### src/rtl/valid_ready_pipe.sv
// DEPTH-stage valid/ready register pipeline with bubble collapse, synchronous flush and occupancy count.
// Latency DEPTH-1 edges after accept; the ready chain is combinational, so a full pipe still accepts when out_ready=1.
module valid_ready_pipe #(
    parameter int               WIDTH     = 8,
    parameter int               DEPTH     = 3,
    parameter logic [WIDTH-1:0] RESET_VAL = '0
) (
    input  logic                       clock,
    input  logic                       reset,
    input  logic                       in_valid,
    output logic                       in_ready,
    input  logic [WIDTH-1:0]           in_data,
    output logic                       out_valid,
    input  logic                       out_ready,
    output logic [WIDTH-1:0]           out_data,
    input  logic                       flush,
    output logic [$clog2(DEPTH+1)-1:0] count
);

    localparam int CW = $clog2(DEPTH + 1);

    logic [DEPTH-1:0]            valid_q, valid_d;
    logic [DEPTH-1:0][WIDTH-1:0] data_q,  data_d;
    logic [CW-1:0]               count_q, count_d;
    logic [DEPTH-1:0]            take;
    logic                        xfer_in, xfer_out;

    // take[i]: stage i may be written this cycle (it is empty or its word moves on)
    always_comb begin
        take = '0;
        take[DEPTH-1] = out_ready | ~valid_q[DEPTH-1];
        for (int i = DEPTH - 2; i >= 0; i--) begin
            take[i] = ~valid_q[i] | take[i+1];
        end
    end

    assign in_ready  = take[0] & ~flush;
    assign out_valid = valid_q[DEPTH-1] & ~flush;
    assign out_data  = data_q[DEPTH-1];
    assign count     = count_q;
    assign xfer_in   = in_valid & in_ready;
    assign xfer_out  = out_valid & out_ready;

    always_comb begin
        valid_d = valid_q;
        data_d  = data_q;
        if (take[0]) begin
            valid_d[0] = in_valid;
            if (in_valid) begin
                data_d[0] = in_data;
            end
        end
        for (int i = 1; i < DEPTH; i++) begin
            if (take[i]) begin
                valid_d[i] = valid_q[i-1];
                if (valid_q[i-1]) begin
                    data_d[i] = data_q[i-1];
                end
            end
        end
        // flush drops every word but leaves the data registers untouched
        if (flush) begin
            valid_d = '0;
            data_d  = data_q;
        end
    end

    always_comb begin
        count_d = count_q;
        if (flush) begin
            count_d = '0;
        end else if (xfer_in && !xfer_out) begin
            count_d = count_q + CW'(1);
        end else if (!xfer_in && xfer_out) begin
            count_d = count_q - CW'(1);
        end
    end

    always_ff @(posedge clock or negedge reset) begin
        if (!reset) begin
            valid_q <= '0;
            data_q  <= {DEPTH{RESET_VAL}};
            count_q <= '0;
        end else begin
            valid_q <= valid_d;
            data_q  <= data_d;
            count_q <= count_d;
        end
    end

endmodule

### config.mk
export PLATFORM = ihp-sg13g2
export DESIGN_NAME = valid_ready_pipe
export DESIGN_NICKNAME = d
export VERILOG_FILES = /design/src/rtl/valid_ready_pipe.sv
export SDC_FILE = /design/constraint.sdc
export NUM_CORES = 1
export LEC_CHECK = 0
export BUFFER_PORTS_ARGS = -buffer_cell sg13g2_buf_1
export CORE_MARGIN = 30
export CORE_UTILIZATION = 50
export CTS_BUF_LIST = sg13g2_buf_4
export DETAILED_ROUTE_END_ITERATION = 12
export PLACE_DENSITY = 0.75
export SYNTH_ARGS = -nofsm -noshare
export SYNTH_HDL_FRONTEND = slang
export SYNTH_SLANG_ARGS = --single-unit
### constraint.sdc
create_clock -name clock -period 2 [get_ports clock]
set_input_delay 0.1 -clock clock [delete_from_list [all_inputs] [get_ports clock]]
set_output_delay 0.1 -clock clock [all_outputs]
set_load 0.05 [all_outputs]
### ihp-sg13g2_excerpts/config.mk
# Some lines of ihp-sg13g2/config.mk
# A value set with ?= is a default, which the design's own settings replace.
export DONT_USE_CELLS += \
sg13g2_lgcp_1 \
sg13g2_sighold \
sg13g2_slgcp_1 \
sg13g2_dfrbp_2
export IO_PLACER_V ?= Metal2
export IO_PLACER_H ?= Metal3
export CORE_MARGIN ?= 17.5
export PLACE_DENSITY ?= 0.65
export MIN_ROUTING_LAYER    ?= Metal2
export MAX_ROUTING_LAYER    ?= Metal5
### ihp-sg13g2_excerpts/tech.lef
# Some lines of ihp-sg13g2/lef/sg13g2_tech.lef
LAYER Metal1
  TYPE ROUTING ;
  DIRECTION HORIZONTAL ;
  PITCH 0.42 ;
  WIDTH 0.16 ;
END Metal1
LAYER Metal2
  TYPE ROUTING ;
  DIRECTION VERTICAL ;
  PITCH 0.48 ;
  WIDTH 0.20 ;
END Metal2
LAYER Metal3
  TYPE ROUTING ;
  DIRECTION HORIZONTAL ;
  PITCH 0.42 ;
  WIDTH 0.20 ;
END Metal3
LAYER Metal4
  TYPE ROUTING ;
  DIRECTION VERTICAL ;
  PITCH 0.48 ;
  WIDTH 0.20 ;
END Metal4
LAYER Metal5
  TYPE ROUTING ;
  DIRECTION HORIZONTAL ;
  PITCH 0.42 ;
  WIDTH 0.20 ;
END Metal5
# Some lines of ihp-sg13g2/lef/sg13g2_stdcell.lef
SITE CoreSite
  CLASS CORE ;
  SIZE 0.48 BY 3.78 ;
END CoreSite
### ihp-sg13g2_excerpts/setRC.tcl
# Some lines of ihp-sg13g2/setRC.tcl
# Resistance in kohm and capacitance in pF, per um of wire. Final timing uses extracted values instead.
set_layer_rc -layer Metal2 -resistance 2.53519E-03 -capacitance 1.69121E-04
set_layer_rc -layer Metal3 -resistance 1.54329E-03 -capacitance 1.82832E-04
set_layer_rc -layer Metal4 -resistance 6.31424E-04 -capacitance 1.66454E-04
set_layer_rc -layer Metal5 -resistance 6.84051E-04 -capacitance 8.57431E-05
set_wire_rc -signal -resistance 2.07259E-03 -capacitance 1.73072E-04
set_wire_rc -clock -resistance 2.48603E-03 -capacitance 1.44812E-04
### ihp-sg13g2_excerpts/cells.lib
/* Excerpt of the cell library that the flow read, with its values unchanged. Cells: for some kinds
   of gate, the type with the most instances after synthesis (run 1). It also covers part of the
   worst setup path after synthesis (run 1). Delay tables are given for some arcs of that path. Of
   an arc's conditions, only those that set its delay on the path are kept. The other tables are
   samples, cut to their first index points. Everything else is left out. */
/* ihp-sg13g2/lib/sg13g2_stdcell_typ_1p20V_25C.lib */
library (sg13g2_stdcell_typ_1p20V_25C) {
  delay_model : table_lookup;
  capacitive_load_unit (1,pf);
  leakage_power_unit : "1pW";
  time_unit : "1ns";
  voltage_unit : "1V";
  input_threshold_pct_fall : 50;
  input_threshold_pct_rise : 50;
  nom_temperature : 25;
  nom_voltage : 1.2;
  output_threshold_pct_fall : 50;
  output_threshold_pct_rise : 50;
  slew_lower_threshold_pct_fall : 20;
  slew_lower_threshold_pct_rise : 20;
  slew_upper_threshold_pct_fall : 80;
  slew_upper_threshold_pct_rise : 80;
  operating_conditions (sg13g2_stdcell_typ_1p20V_25C) {
    process : 1;
    temperature : 25;
    voltage : 1.2;
  }
  lu_table_template (TIMING_DELAY_7x7ds1) {
    variable_1 : input_net_transition;
    variable_2 : total_output_net_capacitance;
  }
  power_lut_template (passive_POWER_7x1ds1) {
    variable_1 : input_transition_time;
  }
  cell (sg13g2_buf_1) {
    area : 7.2576;
    cell_leakage_power : 110.317;
    pin (X) {
      direction : "output";
      function : "A";
      max_capacitance : 0.3;
    }
    pin (A) {
      direction : "input";
      capacitance : 0.00226339;
    }
  }
  cell (sg13g2_dfrbpq_1) {
    area : 48.9888;
    cell_leakage_power : 510.516;
    pin (Q) {
      direction : "output";
      function : "IQ";
      max_capacitance : 0.3;
      timing () {
        related_pin : "CLK";
        timing_sense : non_unate;
        timing_type : rising_edge;
        cell_fall (TIMING_DELAY_7x7ds1) {
          index_1 ("0.0186, 0.0966, 0.174, 0.3294, 0.6408, 1.263, 2.5074");
          index_2 ("0.001, 0.0234, 0.039, 0.0648, 0.108, 0.18, 0.3");
          values ( \
            "0.154285, 0.209118, 0.243731, 0.300859, 0.396453, 0.555453, 0.820278", \
            "0.191894, 0.246853, 0.281603, 0.338701, 0.434144, 0.593605, 0.857955", \
            "0.217177, 0.272107, 0.306819, 0.363899, 0.459339, 0.618299, 0.883161", \
            "0.253708, 0.308658, 0.343414, 0.400468, 0.495945, 0.654813, 0.919667", \
            "0.304544, 0.359502, 0.394272, 0.451322, 0.546755, 0.705678, 0.97054", \
            "0.373717, 0.428682, 0.463415, 0.520528, 0.615938, 0.774976, 1.03977", \
            "0.460282, 0.51517, 0.549932, 0.607023, 0.702482, 0.861511, 1.12629" \
          );
        }
      }
    }
    pin (CLK) {
      direction : "input";
      capacitance : 0.00276968;
      internal_power () {
        rise_power (passive_POWER_7x1ds1) {
          index_1 ("0.0186, 0.0966");
          values ( \
            "0.0110468, 0.0106605" \
          );
        }
      }
    }
    pin (D) {
      direction : "input";
      capacitance : 0.00141962;
    }
    pin (RESET_B) {
      direction : "input";
      capacitance : 0.00508666;
    }
    ff (IQ,IQN) {
      clear : "RESET_B'";
      clocked_on : "CLK";
      next_state : "D";
    }
  }
  cell (sg13g2_mux2_1) {
    area : 18.144;
    cell_leakage_power : 246.339;
    pin (X) {
      direction : "output";
      function : "(!S*A0)+(S*A1)";
      max_capacitance : 0.3;
      timing () {
        related_pin : "S";
        timing_sense : negative_unate;
        timing_type : combinational;
        when : "(A0 * !A1)";
        cell_fall (TIMING_DELAY_7x7ds1) {
          index_1 ("0.0186, 0.0966, 0.174, 0.3294, 0.6408, 1.263, 2.5074");
          index_2 ("0.001, 0.0234, 0.039, 0.0648, 0.108, 0.18, 0.3");
          values ( \
            "0.138607, 0.204684, 0.240811, 0.299048, 0.395457, 0.555442, 0.821987", \
            "0.171992, 0.237997, 0.274246, 0.332492, 0.428918, 0.58914, 0.855724", \
            "0.193266, 0.259153, 0.295551, 0.353757, 0.450214, 0.610351, 0.876965", \
            "0.223782, 0.289763, 0.326061, 0.384371, 0.480781, 0.640974, 0.90745", \
            "0.268417, 0.334422, 0.370815, 0.429111, 0.525507, 0.685743, 0.952196", \
            "0.330238, 0.396961, 0.433315, 0.491585, 0.588106, 0.748273, 1.01484", \
            "0.412935, 0.481315, 0.517845, 0.576458, 0.672935, 0.833431, 1.0999" \
          );
        }
      }
    }
    pin (A0) {
      direction : "input";
      capacitance : 0.00278055;
    }
    pin (A1) {
      direction : "input";
      capacitance : 0.00288461;
    }
    pin (S) {
      direction : "input";
      capacitance : 0.00505031;
    }
  }
}
Use of the excerpt's cells after synthesis (run 1)
Instances and area
  dfrbpq_1: number 29, area 1420.7 sq um
  mux2_1: number 24, area 435.5 sq um
  buf_1: number 8, area 58.1 sq um
  other types (20): number 33, area 355.6 sq um
  all cells: number 94, area 2269.8 sq um

Cell delays on the worst setup path before layout (run 1)
Ideal clock, no wire load.
Launch
  path kind: register -> register
  launch clock arrival: 0.0000 ns
Arcs
  dfrbpq_1: pins CLK -> Q, edge in and out rise -> fall, input slew 0.0000 ns, fanout 5, load 0.0158 pF, cell delay 0.1814 ns, arrival at the output 0.1814 ns
  nor2b_2: pins B_N -> Y, edge in and out fall -> fall, input slew 0.0568 ns, fanout 2, load 0.0084 pF, cell delay 0.0978 ns, arrival at the output 0.2792 ns
  nor3_2: pins C -> Y, edge in and out fall -> rise, input slew 0.0317 ns, fanout 8, load 0.0408 pF, cell delay 0.2311 ns, arrival at the output 0.5102 ns
  mux2_1: pins S -> X, edge in and out rise -> fall, input slew 0.2854 ns, fanout 1, load 0.0014 pF, cell delay 0.2164 ns, arrival at the output 0.7266 ns
At the end point
  data arrival time: 0.7266 ns
  data required time: 1.8783 ns
  setup slack: 1.1516 ns

==> results of run 1 <==
## synth_stat cells (all sizes together)
| master | count | area share |
|---|---|---|
| a21oi | 3 | 0.012 |
| and2 | 2 | 0.0080 |
| buf | 11 | 0.050 |
| dfrbpq | 29 | 0.63 |
| inv | 2 | 0.0048 |
| mux2 | 24 | 0.19 |
| nand2 | 1 | 0.0032 |
| nand2b | 2 | 0.010 |
| nand3 | 1 | 0.0040 |
| nand3b | 1 | 0.0056 |
| nand4 | 1 | 0.0048 |
| nor2 | 2 | 0.0064 |
| nor2b | 6 | 0.026 |
| nor3 | 2 | 0.011 |
| o21ai | 3 | 0.012 |
| or2 | 1 | 0.0040 |
| or4 | 1 | 0.0072 |
| xnor2 | 2 | 0.013 |
## layout make-up
| class | count | area (um^2) | area share |
|---|---|---|---|
| timing repair buffer | 30 | 217.7 | 0.08639 |
| multi-input combinational | 52 | 723.9 | 0.2873 |
| clock buffer | 9 | 130.6 | 0.05184 |
| sequential | 29 | 1421 | 0.5637 |
| clock inverter | 3 | 16.33 | 0.006479 |
| inverter | 2 | 10.89 | 0.004320 |
## report_power, final
part	total [uW]	switching [uW]	internal [uW]
clock	303	134	169
combinational	274	174	101
sequential	1010	45.7	964
## stage by stage
stage          hold WS, ns  utilization  power (uW)  setup WS [ns]
4_1_cts            0.06938       0.5878        1608         0.7632
2_1_floorplan       0.1970            -        1245          1.152
3_3_place_gp        0.2762       0.5535        1296         0.7663
3_5_place_dp        0.2836       0.5535        1301         0.7418
5_1_grt            0.06642       0.5878        1651         0.6686
6_report           0.07256       0.5878        1587         0.7813
## layer usage
layer   share of wire  global-route usage  vias to the layer above
Metal5              0                   0                        -
Metal3           0.43             0.04816                        4
Metal2           0.57             0.07987                      314
Metal1              -                   -                      404
Metal4         0.0034                   0                        0
## critical path, stage by stage (launching register included)
cell	delay, ns
dfrbpq_1	0.22
nand2b_2	0.09
o21ai_1	0.33
buf_1	0.26
mux2_1	0.20
## registers in the layout, summed over array words and instances, names as in the netlist
| name | cells |
|---|---|
| count | 2 |
| data_q | 16 |
| out_data | 8 |
| valid_q | 3 |
## worst min-delay path by stage
stage | to | slack [ns] | depth (start not counted)
floorplan | count[0] | 0.20 | 0
global placement | valid_q[0] | 0.28 | 3
detailed placement | valid_q[0] | 0.28 | 3
CTS | valid_q[0] | 0.07 | 3
global route | data_q[1] | 0.07 | 2
finish | valid_q[0] | 0.07 | 3
## kinds of logic (layout without fill, tap and decap cells)
| group | after synthesis | after routing | share of synthesized area |
|---|---|---|---|
| buffers and inverters | 13 | 44 | 0.05516 |
| muxes | 24 | 24 | 0.1918 |
| xor gates and xnor gates | 2 | 2 | 0.01279 |
| DFF | 29 | 29 | 0.6259 |
| AOI/OAI and AO/OA | 6 | 6 | 0.02398 |
| and+or+nand+nor | 20 | 20 | 0.09033 |
==> results_dict.tcl, run 1 <==
set metrics [dict create \
    outcome "finished clean" \
    max_cap_violations 0 \
    synth_cells 94 \
    fillers 207 \
    hold_viol_final 0 \
    synth.distinct_cells 23 \
    grt_pass1_vias 801 \
    cts_setup_buffers 0 \
    ff2ff_setup_slack_ns 0.78 \
    final_area_mm2 0.002520 \
    path_clk_slew_ns 0.04 \
    cts_root_buf "buf_4" \
    syn_avg_cell_area_um2 24.15 \
    finalWirelength_um 3506 \
    finalCritPeriodShare 0.6093 \
    initial_core_util 0.5294 \
    holdCritPathClass "input port to register" \
    vdd_drop_max_v 0.002407 \
    layout_commonest_cell "buf_1" \
    finalMaxSlewViolations 0 \
    r2r-end "data_q[7]" \
    tns_ns 0 \
    drc 0 \
    core_mm2 0.004287 \
    worstSetupStartpoint "valid_q[2]" \
    antenna_cells 0 \
    fmax_mhz 820.6 \
    crit_arrival_ns 1.30 \
    leakage_uw 0.1275 \
    antenna_found_initial 0 \
    wl_metal2_um 1991 \
    cts_resized 0 \
    dp_hpwl_um 2813 \
    worstReg2RegStart "valid_q[2]" \
    drv_fanout 0 \
    holdBufCountCts 0 \
    vias_per_cell 5.776 \
    powerDensity_mw_per_mm2 629.9 \
    yosys_register_bits 29 \
    drtIter0Drc 23 \
    syn_area_mm2 0.002270 \
    first_pass_iters 3 \
    dr_wl_metal4_um 12 \
    cts_max_level 3 \
    clkLatencyLatePin_ns 0.20 \
    relSlewSlack 0.7849 \
    fin_skew_ns 0.002944 \
    antenna_left 0 \
    cts_tree "built" \
    grt_pass1_wl_um 5400 \
    finalSetupViolCount 0 \
    gp_congestion 0.4814 \
    dpl.cell_count 113 \
    cp_max_fo 6 \
    grt_max_degree 9 \
    final_cell_mix "buf_1 (30), dfrbpq_1 (29), mux2_1 (24)" \
    clk_path_buf_depth 2 \
    route.vias.total 722 \
    wl_metal3_um 1502 \
    placed_area_mm2 0.002373 \
    critPathKind "register to register" \
    required_ns 2.09 \
    wl_per_cell_um 28.05 \
    grt_setup_unrepaired "no" \
    areaGrowthSynthToFinish_pct 11.03 \
    port_buffers 24 \
    well_tap_count 0 \
    synth_nets 107 \
    cts_buffers 9 \
    worstSetupStartpointType "register" \
    cts_sinks 29 \
    drive_above_1_share 0.1040 \
    grt-ovfl-total 0 \
    worst_pin_slew_ns 0.5394 \
    crit_path_end_kind "register" \
    grt_usage 0.03111 \
    rows 17 \
    nNetsFinal 137 \
    seq_area_frac_synth 0.6259 \
    min_from "in_valid" \
    yosysWarnings 1 \
    die_y_um 127.4 \
    worstRegToRegCells 4 \
    final-instance-count-excl-fill 125 \
    die_area_mm2 0.01622 \
    endpoint "data_q[7]" \
    die_w_um 127.4 \
    post-route-min-period_ns 1.219 \
    io_pins 25 \
]
Note: power is estimated with default switching activity, not from simulation.
==> inputs of run 2 (changes only) <==
==> constraint.sdc (replaced) <==
create_clock -name clock -period 1.2 [get_ports clock]
set_input_delay 0.06 -clock clock [delete_from_list [all_inputs] [get_ports clock]]
set_output_delay 0.06 -clock clock [all_outputs]
set_load 0.05 [all_outputs]
==> run 2 against run 1 <==
Against the previous run: die area is the same; cell count grew 4.0%; flip-flop and latch count is the same; sequential share of layout area shrank 0.84 points; critical path type unchanged; critical endpoint is now data_q[2].
==> results_dict.tcl, run 2 (synthesis gave the netlist of run 1 again) <==
set metrics [dict create \
    outcome "finished clean" \
    finalMaxSlewViolations 0 \
    crit_family "compound AO/OA/AOI/OAI gates" \
    fmax_mhz 963.9 \
    first_pass_iters 4 \
    fillers 219 \
    dp_hpwl_um 2982 \
    antenna_found_initial 0 \
    path_cells "nand2b_2, o21ai_1, buf_2, mux2_1" \
    holdPathEnd "valid_q[0]" \
    grt_pass1_vias 840 \
    dr_wl_metal4_um 45 \
    post-route-min-period_ns 1.037 \
    fin_skew_ns 0.003199 \
    wl_per_cell_um 28.21 \
    ff2ff_setup_slack_ns 0.16 \
    final_cell_mix "buf_1 (34), dfrbpq_1 (29), mux2_1 (24)" \
    grt_setup_unrepaired "no" \
    nNetsFinal 142 \
    areaGrowthSynthToFinish_pct 12.71 \
    rows 17 \
    antenna_cells 0 \
    worstSetupStartpointType "register" \
    core_mm2 0.004287 \
    finalCritPeriodShare 0.8646 \
    grt_pass1_wl_um 5724 \
    cts_max_level 3 \
    path_clk_slew_ns 0.04 \
    port_buffers 24 \
    die_y_um 127.4 \
    holdBufCountCts 0 \
    top_register "data_q" \
    initial_core_util 0.5294 \
    vdd_drop_max_v 0.01472 \
    crit_arrival_ns 1.13 \
    cts_buffers 9 \
    drtIter0Drc 59 \
    drc 0 \
    required_ns 1.30 \
    design_power_total_uw 2646 \
    finalSetupViolCount 0 \
    die_area_mm2 0.01622 \
    min_path_cells 3 \
    critPathKind "register to register" \
    cts_setup_buffers 0 \
    slowest_delay_ns 0.24 \
    powerDensity_mw_per_mm2 1034 \
    leakage_uw 0.1230 \
    wl_metal2_um 2164 \
    die_w_um 127.4 \
    well_tap_count 0 \
    clkLatencyLatePin_ns 0.21 \
    holdCritPathClass "input port to register" \
    cts_resized 0 \
    hold_viol_final 0 \
    route.vias.total 748 \
    grt-ovfl-total 0 \
    placed_area_mm2 0.002411 \
    drv_fanout 0 \
    drive_above_1_share 0.1077 \
    worst_pin_slew_ns 0.2496 \
    vias_per_cell 5.754 \
    layout_commonest_cell "buf_1" \
    cp_slowest_cell "o21ai_1" \
    worstRegToRegCells 4 \
    max_cap_violations 0 \
    clk_path_buf_depth 2 \
    worstReg2RegStart "valid_q[2]" \
    min_from "in_valid" \
    cts_root_buf "buf_4" \
    largest_reg_flops 16 \
    io_pins 25 \
    grt_max_degree 9 \
    r2r-end "data_q[2]" \
    grt_usage 0.03394 \
    wl_metal3_um 1457 \
    cp_max_fo 6 \
    antenna_left 0 \
    crit_path_end_kind "register" \
    cts_sinks 29 \
    tns_ns 0 \
    final_area_mm2 0.002558 \
    finalWirelength_um 3667 \
    relSlewSlack 0.9005 \
    gp_congestion 0.4758 \
    cts_tree "built" \
    crit_buf_inv 1 \
]
run 2: per-stage QoR:
step / setup slack [ns] / utilization / hold WS [ns] / std cells
3_3_place_gp: 0.2499 / 0.5624 / 0.2353 / 118
6_report: 0.1625 / 0.5967 / 0.02027 / 130
5_1_grt: 0.09754 / 0.5967 / 0.01821 / 130
3_5_place_dp: 0.1646 / 0.5624 / 0.2362 / 118
4_1_cts: 0.1589 / 0.5967 / 0.01062 / 130
2_1_floorplan: 0.3517 / - / 0.1570 / 94
run 2: where the power goes:
| part | total (uW) | internal [uW] | switching (uW) |
|---|---|---|---|
| registers | 1680 | 1610 | 71.0 |
| logic | 466 | 170 | 297 |
| clock network | 502 | 281 | 221 |
run 2: how the worst max path moves through the flow:
stage / slack (ns) / depth (start not counted) / end / start
after detailed placement: 0.16 / 4 / data_q[3] / valid_q[2]
final: 0.16 / 4 / data_q[2] / valid_q[2]
after global placement: 0.25 / 4 / data_q[3] / valid_q[2]
after CTS: 0.16 / 4 / data_q[0] / valid_q[2]
after floorplan: 0.35 / 3 / out_data[0] / valid_q[2]
after global routing: 0.1 / 4 / data_q[5] / valid_q[2]
run 2: tightest hold or removal path: stages:
cell,delay (ns)
buf_1,0.06
inv_1,0.03
a21oi_1,0.05
run 2: layer usage:
metal	vias up	track usage	share of wire
Metal2	328	0.09161	0.59
Metal1	409	-	-
Metal5	-	0	0
Metal4	0	0.0005726	0.012
Metal3	11	0.04860	0.40
run 2: area by class of cell:
cell class                      count  area (um^2)  area share
Timing Repair Buffer               35        255.8      0.1000
Clock inverter                      3        16.33    0.006383
Multi-Input combinational cell     52        723.9      0.2830
Sequential cell                    29         1421      0.5553
Inverter                            2        10.89    0.004255
Clock buffer                        9        130.6     0.05106
==> inputs of run 3 (changes only) <==
==> constraint.sdc (replaced) <==
create_clock -name clock -period 1.3 [get_ports clock]
set_input_delay 0.065 -clock clock [delete_from_list [all_inputs] [get_ports clock]]
set_output_delay 0.065 -clock clock [all_outputs]
set_load 0.05 [all_outputs]
==> run 3 against run 2 <==
Against the previous run: first-iteration DRC count is 34% lower; wire length is 2.9% lower; global-route usage is 0.13 points lower; non-clock buffer count is 4 lower; register-to-register slack better by 0.11 ns; clock-buffer cell count stayed put; utilization is 0.30 points lower; critical path depth stayed put; largest power group unchanged.
==> results_dict.tcl, run 3 (synthesis gave the netlist of run 1 again) <==
set metrics [dict create \
    outcome "finished clean" \
    cp_max_fo 6 \
    leakage_uw 0.1251 \
    holdCritPathClass "input port to register" \
    route.vias.total 722 \
    vdd_drop_max_v 0.003686 \
    clk_path_buf_depth 2 \
    post-route-min-period_ns 1.030 \
    worstRegToRegCells 4 \
    cts_sinks 29 \
    nNetsFinal 138 \
    fillers 210 \
    drc 0 \
    crit_arrival_ns 1.12 \
    fmax_mhz 970.7 \
    clkLatencyLatePin_ns 0.21 \
    cts_max_level 3 \
    seqCellArea_mm2 0.001421 \
    vias_per_cell 5.730 \
    finalCritPeriodShare 0.7924 \
    crit_family "compound AO/OA/AOI/OAI gates" \
    worst_pin_slew_ns 0.2770 \
    core_mm2 0.004287 \
    max_cap_violations 0 \
    drv_fanout 0 \
    fin_skew_ns 0.002804 \
    r2r-end "data_q[13]" \
    path_cells "nand2b_2, o21ai_1, buf_2, mux2_1" \
    grt_setup_unrepaired "no" \
    ff2ff_setup_slack_ns 0.27 \
    crit_path_end_kind "register" \
    cts_root_buf "buf_4" \
    antenna_found_initial 0 \
    finalWirelength_um 3561 \
    cts_setup_buffers 0 \
    grt_pass1_vias 802 \
    grt_usage 0.03268 \
    worstReg2RegStart "valid_q[2]" \
    crit_buf_inv 1 \
    path_clk_slew_ns 0.03 \
    final_cell_mix "dfrbpq_1 (29), buf_1 (29), mux2_1 (24)" \
    placed_area_mm2 0.002399 \
    powerDensity_mw_per_mm2 959.4 \
    grt_max_degree 9 \
    drtIter0Drc 39 \
    cts_tree "built" \
    grt-ovfl-total 0 \
    cts_buffers 9 \
    final_util 0.5937 \
    largest_reg_flops 16 \
    die_w_um 127.4 \
    min_path_cells 3 \
    rows 17 \
    slowest_delay_ns 0.23 \
    holdPathEnd "valid_q[0]" \
    port_buffers 24 \
    final_area_mm2 0.002546 \
    dp_hpwl_um 2909 \
    worstSetupStartpointType "register" \
    cp_slowest_cell "o21ai_1" \
    required_ns 1.39 \
    min_from "in_valid" \
    top_register "data_q" \
    antenna_cells 0 \
    relSlewSlack 0.8895 \
    design_power_total_uw 2442 \
    grt_pass1_wl_um 5479 \
    cts_resized 0 \
    gp_congestion 0.4759 \
    multi_input_area_um2 723.9 \
    well_tap_count 0 \
    io_pins 25 \
    die_area_mm2 0.01622 \
    drive_above_1_share 0.1190 \
    tns_ns 0 \
    areaGrowthSynthToFinish_pct 12.15 \
    antenna_left 0 \
    hold_viol_final 0 \
    holdBufCountCts 0 \
    finalMaxSlewViolations 0 \
    initial_core_util 0.5294 \
    wl_per_cell_um 28.26 \
    die_y_um 127.4 \
    critPathKind "register to register" \
    finalSetupViolCount 0 \
    first_pass_iters 3 \
]
run 3: cell count changes in the layout (fill, tap and decap cells not counted):
| cell | before | now |
|---|---|---|
| buf_8 | 0 | 1 |
| buf_1 | 34 | 29 |
run 3: power by group:
group / internal [uW] / total, uW / switching (uW)
registers: 1480 / 1550 / 69.2
logic: 157 / 428 / 271
clock network: 259 / 461 / 202
total: 1900 / 2440 / 542
run 3: worst reg2reg max path, delay by kind of cell, from the launching register on:
family | cells | stage delay [ns]
buf+inv | 1 | 0.20
simple gates | 1 | 0.09
mux | 1 | 0.18
flops | 1 | 0.22
compound gates | 1 | 0.23
run 3: worst max path at each step:
stage	startpoint	end	slack [ns]	cells after the start
after floorplan	valid_q[2]	out_data[0]	0.45	3
after global placement	out_ready	data_q[11]	0.32	5
after detailed placement	out_ready	data_q[8]	0.28	5
after CTS	valid_q[2]	data_q[8]	0.27	4
after global routing	valid_q[2]	data_q[8]	0.20	4
final	valid_q[2]	data_q[13]	0.27	4
run 3: through the flow:
| step | hold slack (ns) | worst slack [ns] | instances |
|---|---|---|---|
| floorplan | 0.1620 | 0.4517 | 94 |
| global placement | 0.2379 | 0.3235 | 114 |
| detailed placement | 0.2583 | 0.2832 | 114 |
| CTS | 0.03500 | 0.2682 | 126 |
| global route | 0.02330 | 0.2029 | 126 |
| finish | 0.03857 | 0.2698 | 126 |
run 3: area by class of cell:
type	count	share of cell area
flip-flops and latches	29	0.5581
multi-input cells	52	0.2844
repair buffers	31	0.09551
clock buffers	9	0.05132
clock inverters	3	0.006415
inverters	2	0.004277
run 3: routing by layer:
layer | share of wire | up-vias | GRT usage | routed length, um
Metal5 | 0 | - | 0 | 0
Metal4 | 0.0042 | 0 | 0 | 15
Metal3 | 0.40 | 6 | 0.04816 | 1413
Metal2 | 0.60 | 314 | 0.08703 | 2133
Metal1 | - | 402 | - | -
